==> src/rtl/seg7_pkg.sv <==
// Shared constants for active-low 7-segment display blocks.
// Segment vectors are ordered {g,f,e,d,c,b,a}; a 0 lights the segment.
package seg7_pkg;

   localparam logic [6:0] SEG_BLANK = 7'h7F;
   localparam logic [6:0] SEG_DASH  = 7'b0111111;
   localparam logic [3:0] AN_OFF    = 4'b1111;

   localparam logic [6:0] SEG_0 = 7'b1000000;
   localparam logic [6:0] SEG_1 = 7'b1111001;
   localparam logic [6:0] SEG_2 = 7'b0100100;
   localparam logic [6:0] SEG_3 = 7'b0110000;
   localparam logic [6:0] SEG_4 = 7'b0011001;
   localparam logic [6:0] SEG_5 = 7'b0010010;
   localparam logic [6:0] SEG_6 = 7'b0000010;
   localparam logic [6:0] SEG_7 = 7'b1111000;
   localparam logic [6:0] SEG_8 = 7'b0000000;
   localparam logic [6:0] SEG_9 = 7'b0010000;

   // Active-low anode pattern selecting one digit; idx 0 is the rightmost digit.
   function automatic logic [3:0] an_select(input logic [1:0] idx);
      return ~(4'b0001 << idx);
   endfunction

endpackage

==> src/rtl/bcd_to_seg7.sv <==
// BCD digit to active-low 7-segment decoder. Non-decimal codes show a dash
// so corrupted digits are visible rather than silently blank.
module bcd_to_seg7
   import seg7_pkg::*;
(
   input  logic [3:0] bcd,
   output logic [6:0] seg
);

   // Table lookup from digit value to segment pattern.
   always_comb begin
      seg = SEG_DASH;
      case (bcd)
         4'd0:    seg = SEG_0;
         4'd1:    seg = SEG_1;
         4'd2:    seg = SEG_2;
         4'd3:    seg = SEG_3;
         4'd4:    seg = SEG_4;
         4'd5:    seg = SEG_5;
         4'd6:    seg = SEG_6;
         4'd7:    seg = SEG_7;
         4'd8:    seg = SEG_8;
         4'd9:    seg = SEG_9;
         default: seg = SEG_DASH;
      endcase
   end

endmodule

==> src/rtl/seven_seg_scanner.sv <==
// Time-multiplexed 4-digit scanner for a common-anode display.
// Page 0 shows HH.MM, page 1 shows MM.SS. Digits are snapshotted once per
// frame so a frame never mixes old and new time values; the dot after the
// second digit from the left blinks at a frame-counted rate.
module seven_seg_scanner
   import seg7_pkg::*;
#(
   parameter int REFRESH_DIV  = 100_000,
   parameter int BLINK_FRAMES = 125
)
(
   input  logic       clk,
   input  logic       rst_n,
   input  logic [3:0] h2,
   input  logic [3:0] h1,
   input  logic [3:0] m2,
   input  logic [3:0] m1,
   input  logic [3:0] s2,
   input  logic [3:0] s1,
   input  logic       page,
   input  logic       blank_lz,
   output logic [3:0] an,
   output logic [6:0] seg,
   output logic       dp,
   output logic       frame_start
);

   localparam int DIV_W = (REFRESH_DIV  > 1) ? $clog2(REFRESH_DIV)  : 1;
   localparam int BLK_W = (BLINK_FRAMES > 1) ? $clog2(BLINK_FRAMES) : 1;

   localparam logic [DIV_W-1:0] DIV_LAST = DIV_W'(REFRESH_DIV - 1);
   localparam logic [DIV_W-1:0] DIV_ONE  = DIV_W'(1);
   localparam logic [DIV_W-1:0] DIV_ZERO = DIV_W'(0);
   localparam logic [BLK_W-1:0] BLK_LAST = BLK_W'(BLINK_FRAMES - 1);
   localparam logic [BLK_W-1:0] BLK_ONE  = BLK_W'(1);
   localparam logic [BLK_W-1:0] BLK_ZERO = BLK_W'(0);

   // Scan state
   logic [DIV_W-1:0] div_r;
   logic [1:0]       idx_r;
   logic             started_r;
   logic [15:0]      snap_r;
   logic             blink_r;
   logic [BLK_W-1:0] blink_cnt_r;
   logic             frame_start_r;

   // Output registers
   logic [3:0]       an_r;
   logic [6:0]       seg_r;
   logic             dp_r;

   // Combinational helpers
   logic             tick_s;
   logic             frame_tick_s;
   logic [15:0]      page_digits_s;
   logic [3:0]       cur_digit_s;
   logic [6:0]       dec_seg_s;
   logic             lz_blank_s;
   logic [3:0]       an_nxt_s;
   logic [6:0]       seg_nxt_s;
   logic             dp_nxt_s;

   assign tick_s       = (div_r == DIV_LAST);
   assign frame_tick_s = tick_s && (idx_r == 2'd3);

   // Page selection of the four digits to snapshot, leftmost in the top nibble.
   always_comb begin
      page_digits_s = {h2, h1, m2, m1};
      if (page) begin
         page_digits_s = {m2, m1, s2, s1};
      end else begin
         page_digits_s = {h2, h1, m2, m1};
      end
   end

   // Pick the snapshotted digit for the current slot.
   always_comb begin
      cur_digit_s = snap_r[3:0];
      case (idx_r)
         2'd0:    cur_digit_s = snap_r[3:0];
         2'd1:    cur_digit_s = snap_r[7:4];
         2'd2:    cur_digit_s = snap_r[11:8];
         2'd3:    cur_digit_s = snap_r[15:12];
         default: cur_digit_s = snap_r[3:0];
      endcase
   end

   bcd_to_seg7 u_dec (
      .bcd (cur_digit_s),
      .seg (dec_seg_s)
   );

   // Leading-zero blanking uses the live blank_lz so it reacts within a frame.
   assign lz_blank_s = (idx_r == 2'd3) && blank_lz && (cur_digit_s == 4'd0);

   // Next display values; held dark until the first slot tick after reset.
   always_comb begin
      an_nxt_s  = AN_OFF;
      seg_nxt_s = SEG_BLANK;
      dp_nxt_s  = 1'b1;
      if (started_r) begin
         if (lz_blank_s) begin
            an_nxt_s  = AN_OFF;
            seg_nxt_s = SEG_BLANK;
         end else begin
            an_nxt_s  = an_select(idx_r);
            seg_nxt_s = dec_seg_s;
         end
         dp_nxt_s = ~((idx_r == 2'd2) && blink_r);
      end else begin
         an_nxt_s  = AN_OFF;
         seg_nxt_s = SEG_BLANK;
         dp_nxt_s  = 1'b1;
      end
   end

   // Slot-rate divider: free-running modulo REFRESH_DIV counter.
   always_ff @(posedge clk or negedge rst_n) begin
      if (!rst_n) begin
         div_r <= DIV_ZERO;
      end else if (tick_s) begin
         div_r <= DIV_ZERO;
      end else begin
         div_r <= div_r + DIV_ONE;
      end
   end

   // Slot index advance; started latches on the first slot tick.
   always_ff @(posedge clk or negedge rst_n) begin
      if (!rst_n) begin
         idx_r     <= 2'd3;
         started_r <= 1'b0;
      end else if (tick_s) begin
         idx_r     <= idx_r + 2'd1;
         started_r <= 1'b1;
      end else begin
         idx_r     <= idx_r;
         started_r <= started_r;
      end
   end

   // Frame boundary: snapshot digits, pulse frame_start, advance blink timer.
   always_ff @(posedge clk or negedge rst_n) begin
      if (!rst_n) begin
         snap_r        <= 16'h0000;
         frame_start_r <= 1'b0;
         blink_cnt_r   <= BLK_ZERO;
         blink_r       <= 1'b0;
      end else if (frame_tick_s) begin
         snap_r        <= page_digits_s;
         frame_start_r <= 1'b1;
         if (blink_cnt_r == BLK_LAST) begin
            blink_cnt_r <= BLK_ZERO;
            blink_r     <= ~blink_r;
         end else begin
            blink_cnt_r <= blink_cnt_r + BLK_ONE;
         end
      end else begin
         frame_start_r <= 1'b0;
      end
   end

   // Registered display drive, one cycle behind the scan state.
   always_ff @(posedge clk or negedge rst_n) begin
      if (!rst_n) begin
         an_r  <= AN_OFF;
         seg_r <= SEG_BLANK;
         dp_r  <= 1'b1;
      end else begin
         an_r  <= an_nxt_s;
         seg_r <= seg_nxt_s;
         dp_r  <= dp_nxt_s;
      end
   end

   assign an          = an_r;
   assign seg         = seg_r;
   assign dp          = dp_r;
   assign frame_start = frame_start_r;

endmodule

==> config.mk <==
export PLATFORM = ihp-sg13g2
export DESIGN_NAME = seven_seg_scanner
export DESIGN_NICKNAME = d
export VERILOG_FILES = /design/src/rtl/seg7_pkg.sv /design/src/rtl/bcd_to_seg7.sv /design/src/rtl/seven_seg_scanner.sv
export SDC_FILE = /design/constraint.sdc
export NUM_CORES = 1
export LEC_CHECK = 0
export ABC_AREA = 1
export BUFFER_PORTS_ARGS = -buffer_cell sg13g2_buf_2
export CORE_MARGIN = 20
export CORE_UTILIZATION = 30
export CTS_CLUSTER_DIAMETER = 200
export DETAILED_ROUTE_END_ITERATION = 7
export PLACE_DENSITY = 0.57
export SLEW_MARGIN = 20
export SYNTH_ARGS = -nofsm -noshare
export SYNTH_HDL_FRONTEND = slang
export SYNTH_SLANG_ARGS = --single-unit
==> constraint.sdc <==
create_clock -name clk -period 1.3 [get_ports clk]
set_input_delay 0.065 -clock clk [delete_from_list [all_inputs] [get_ports clk]]
set_output_delay 0.065 -clock clk [all_outputs]
set_load 0.02 [all_outputs]
==> summary.md <==
| Metric | Value |
|---|---|
| Most frequent cells in the layout | buf_1, dfrbpq_1, inv_1, buf_2, nor2_1 |
| Initial core utilization | 30.95% |
| Clock share of power | 38.8% |
| Site row count | 33 |
| Util after Layout | 42.03% |
| Largest net degree at the start of global routing | 17 |
| Vias | 2406 |
| Critical Path RT | 1.50 ns |
| Placed insts | 401 |
| Period minus WS final | 1.298 ns |
| Iter 0 DRT Violations | 102 |
| Final std cells w/o fill | 469 |
| Worst path slowest cell | dfrbpq_2 |
| Via density | 5.130 |
| Drt first pass iters | 4 |
| Die X | 168.2 um |
| Synth Cell Area | 4930 sq um |
| Antenna diodes | 0 |
| Internal power | 3380 uW |
| DP HPWL | 6.627 mm |
| Fin nets | 484 |
| Crit path max fanout | 3 |
| DRC | 0 |
| Setup_tns | 0 ns |
| PortBufs | 40 |
| Post-route ant nets | 0 |
| Post-synthesis cell count | 314 |
| Core Footprint | 15930 sq um |
| Worst setup EP type | flop |
| Routed Wire Length | 9.341 mm |
| Most used cell, CP | nor3_2 |
| Status | finished with violations |
| CTS tree | done |
| Tap cells | 0 |
| Worst path arrival time | 1.50 ns |
| Worst vdd ir | 7.479 mV |
| Comb power frac | 3.5% |
| Relative slew slack | 91.04% |
| RePlAce Congestion | 0.5121 |
| Total Die Area | 28290 sq um |
| Type of origin of the critical path | flop |
| Routed length per placed instance | 19.92 um |
| # IOs | 41 |
| First-pass GRT wire length | 14.75 mm |
| Lkg Pwr | 0.6157 uW |
| Pwr/cell area | 592.8 nW/um^2 |
| Worst Setup Path Type | flop to flop |
| Yosys warnings | 1 |
| CTS max path bufs | 2 |
| Commonest non-fill, non-tap cell in the layout | buf_1 |
| Failing checks | max-fanout violations |
| Seq cells post-synth | 57 |
| Least-Margin Pin Slew | 0.2248 ns |
| Yosys cell types | 25 |
| Sw power | 587.9 uW |
| Clock skew | 0.01090 ns |
| CTS clk-pin slew, worst paths | 0.03 ns |
| Fin crit share | 99.81% |
| Switch share | 14.81% |
| Syn_nets | 342 |
| RSZ-0062 raised after global routing | yes |
| Die H | 168.2 um |
| Total CTS buffers | 17 |
| Worst hold path type | primary input to flop |
| Layout cell share with drive strength beyond 1 | 21.75% |
| Crit-path cells | inv_1 > nor3_2 > nand4_1 > nor3_2 > nand4_1 > nor3_2 > buf_2 > nor2_2 > nor2_1 |
| Sequential fraction of design power | 57.7% |
| Seq/Total Area, Yosys | 56.64% |
| Area delta synth->final | 35.77% |
| Mean area per synthesized cell | 15.70 sq um |
| Max-slew violations | 0 |
| Number of global-route vias before repair | 2438 |
| GRT Total Usage | 4.634% |
| Max stage delay on crit path | 0.19 ns |
| Clk root buf | buf_4 |
| Final setup viols | 0 |
| H-tree depth | 4 |
| Max_cap viols | 0 |
| Sink Count | 57 |
| Final Hold Viols | 0 |
| Initial antenna violation count | 0 |
| Fill count | 983 |
| Pins over their fanout limit | 1 |
| Clock insertion delay at the later pin of the skew report | 0.33 ns |
| Fmax | 770.7 MHz |
| Total grt overflow | 0 |
-- per-stage QoR --
| step | worst slack (ns) | hold WS, ns | total power (uW) | instance area [sq um] |
|---|---|---|---|---|
| floorplan | -0.1188 | 0.1620 | 2341 | 4937 |
| global placement | -0.03561 | 0.2537 | 2404 | 5652 |
| detailed placement | -0.04063 | 0.2534 | 2406 | 5652 |
| CTS | -0.006396 | 0.001091 | 3999 | 6581 |
| global route | -0.1168 | 0.01291 | 4103 | 6693 |
| finish | 0.002454 | 0.01553 | 3968 | 6693 |
-- cells in the mapped netlist --
cell / n / share of area [%]
nand4_1: 7 / 1.5
dfrbpq_1: 57 / 57
inv_1: 48 / 5.3
a22oi_1: 2 / 0.44
and2_1: 3 / 0.55
nor4_1: 4 / 0.88
and3_1: 5 / 1.3
nand2b_2: 1 / 0.29
nand2_1: 29 / 4.3
nand2b_1: 19 / 3.5
nor2b_2: 1 / 0.26
nand3b_1: 1 / 0.26
o21ai_1: 26 / 4.8
nand2_2: 2 / 0.44
nor2b_1: 4 / 0.74
a21o_1: 2 / 0.52
nand3_1: 7 / 1.3
nor3_2: 3 / 0.99
buf_2: 1 / 0.18
xnor2_1: 5 / 1.5
nor2_1: 48 / 7.1
a21oi_1: 23 / 4.2
buf_1: 6 / 0.88
nor3_1: 7 / 1.3
xor2_1: 3 / 0.88
-- final timing paths --
kind	slack, ns	end	startpoint	cells after the start
max in group asynchronous	0.55	blink_cnt_r[4]	rst_n	4
min in group asynchronous	0.36	snap_r[4]	rst_n	2
worst min register to register	0.27	blink_r	blink_r	1
worst min-delay path	0.02	snap_r[13]	h2[1]	4
worst max register to register	0.002	div_r[15]	div_r[2]	9
worst max-delay path	0.002	div_r[15]	div_r[2]	9
-- state kept, by name, summed over array words and instances, names as in the netlist --
name and cells:
div_r 17, snap_r 16, blink_cnt_r 7, seg 7, an 4, idx_r 2, blink_r 1, dp 1
frame_start 1, started_r 1
-- cells by family after synthesis --
logic type | count (synthesis) | share of synthesized area, %
buf+inv | 55 | 6.367
xor+xnor | 8 | 2.356
compound gates | 53 | 9.973
simple gates | 141 | 24.66
flops | 57 | 56.64
-- area by class of cell --
type | count | area, sq um | share of cell area (%)
Sequential cell | 57 | 2803 | 41.88
Multi-Input combinational cell | 202 | 1885 | 28.16
Timing Repair Buffer | 130 | 1246 | 18.62
Clock buffer | 25 | 450.0 | 6.723
Inverter | 48 | 270.3 | 4.039
Clock inverter | 7 | 38.10 | 0.5693
-- critical path, delay by kind of cell, from the launching register on --
kind	cells	cell delay [ns]
simple gates	7	0.82
buf+inv	2	0.18
flops	1	0.19
-- metal layers --
metal   wire (um)  GRT usage (%)  part of all wire [%]  vias up
Metal2       5339          12.07                    57     1025
Metal4        105              0                   1.1        0
Metal5          0              0                     0        -
Metal1          -              -                     -     1353
Metal3       3896          7.065                    42       28
-- power by group through the flow --
| stage | sequential, uW | clock [uW] | combinational [uW] |
|---|---|---|---|
| after floorplan | 2310 | 0 | 29.6 |
| after global placement | 2310 | 0 | 93.9 |
| after detailed placement | 2310 | 0 | 96.1 |
| after CTS | 2290 | 1570 | 138 |
| after global routing | 2290 | 1670 | 150 |
| final | 2290 | 1540 | 138 |
-- timing repair --
action | in CTS | in global routing
hold buffers | 21 | 0
setup buffers | 11 | 9
resized for setup | 13 | 17
pin swaps | 8 | 18
endpoints found under the setup margin | 28 | 40
hold endpoints to repair | 17 | 0
(Power assumes the default switching activity.)
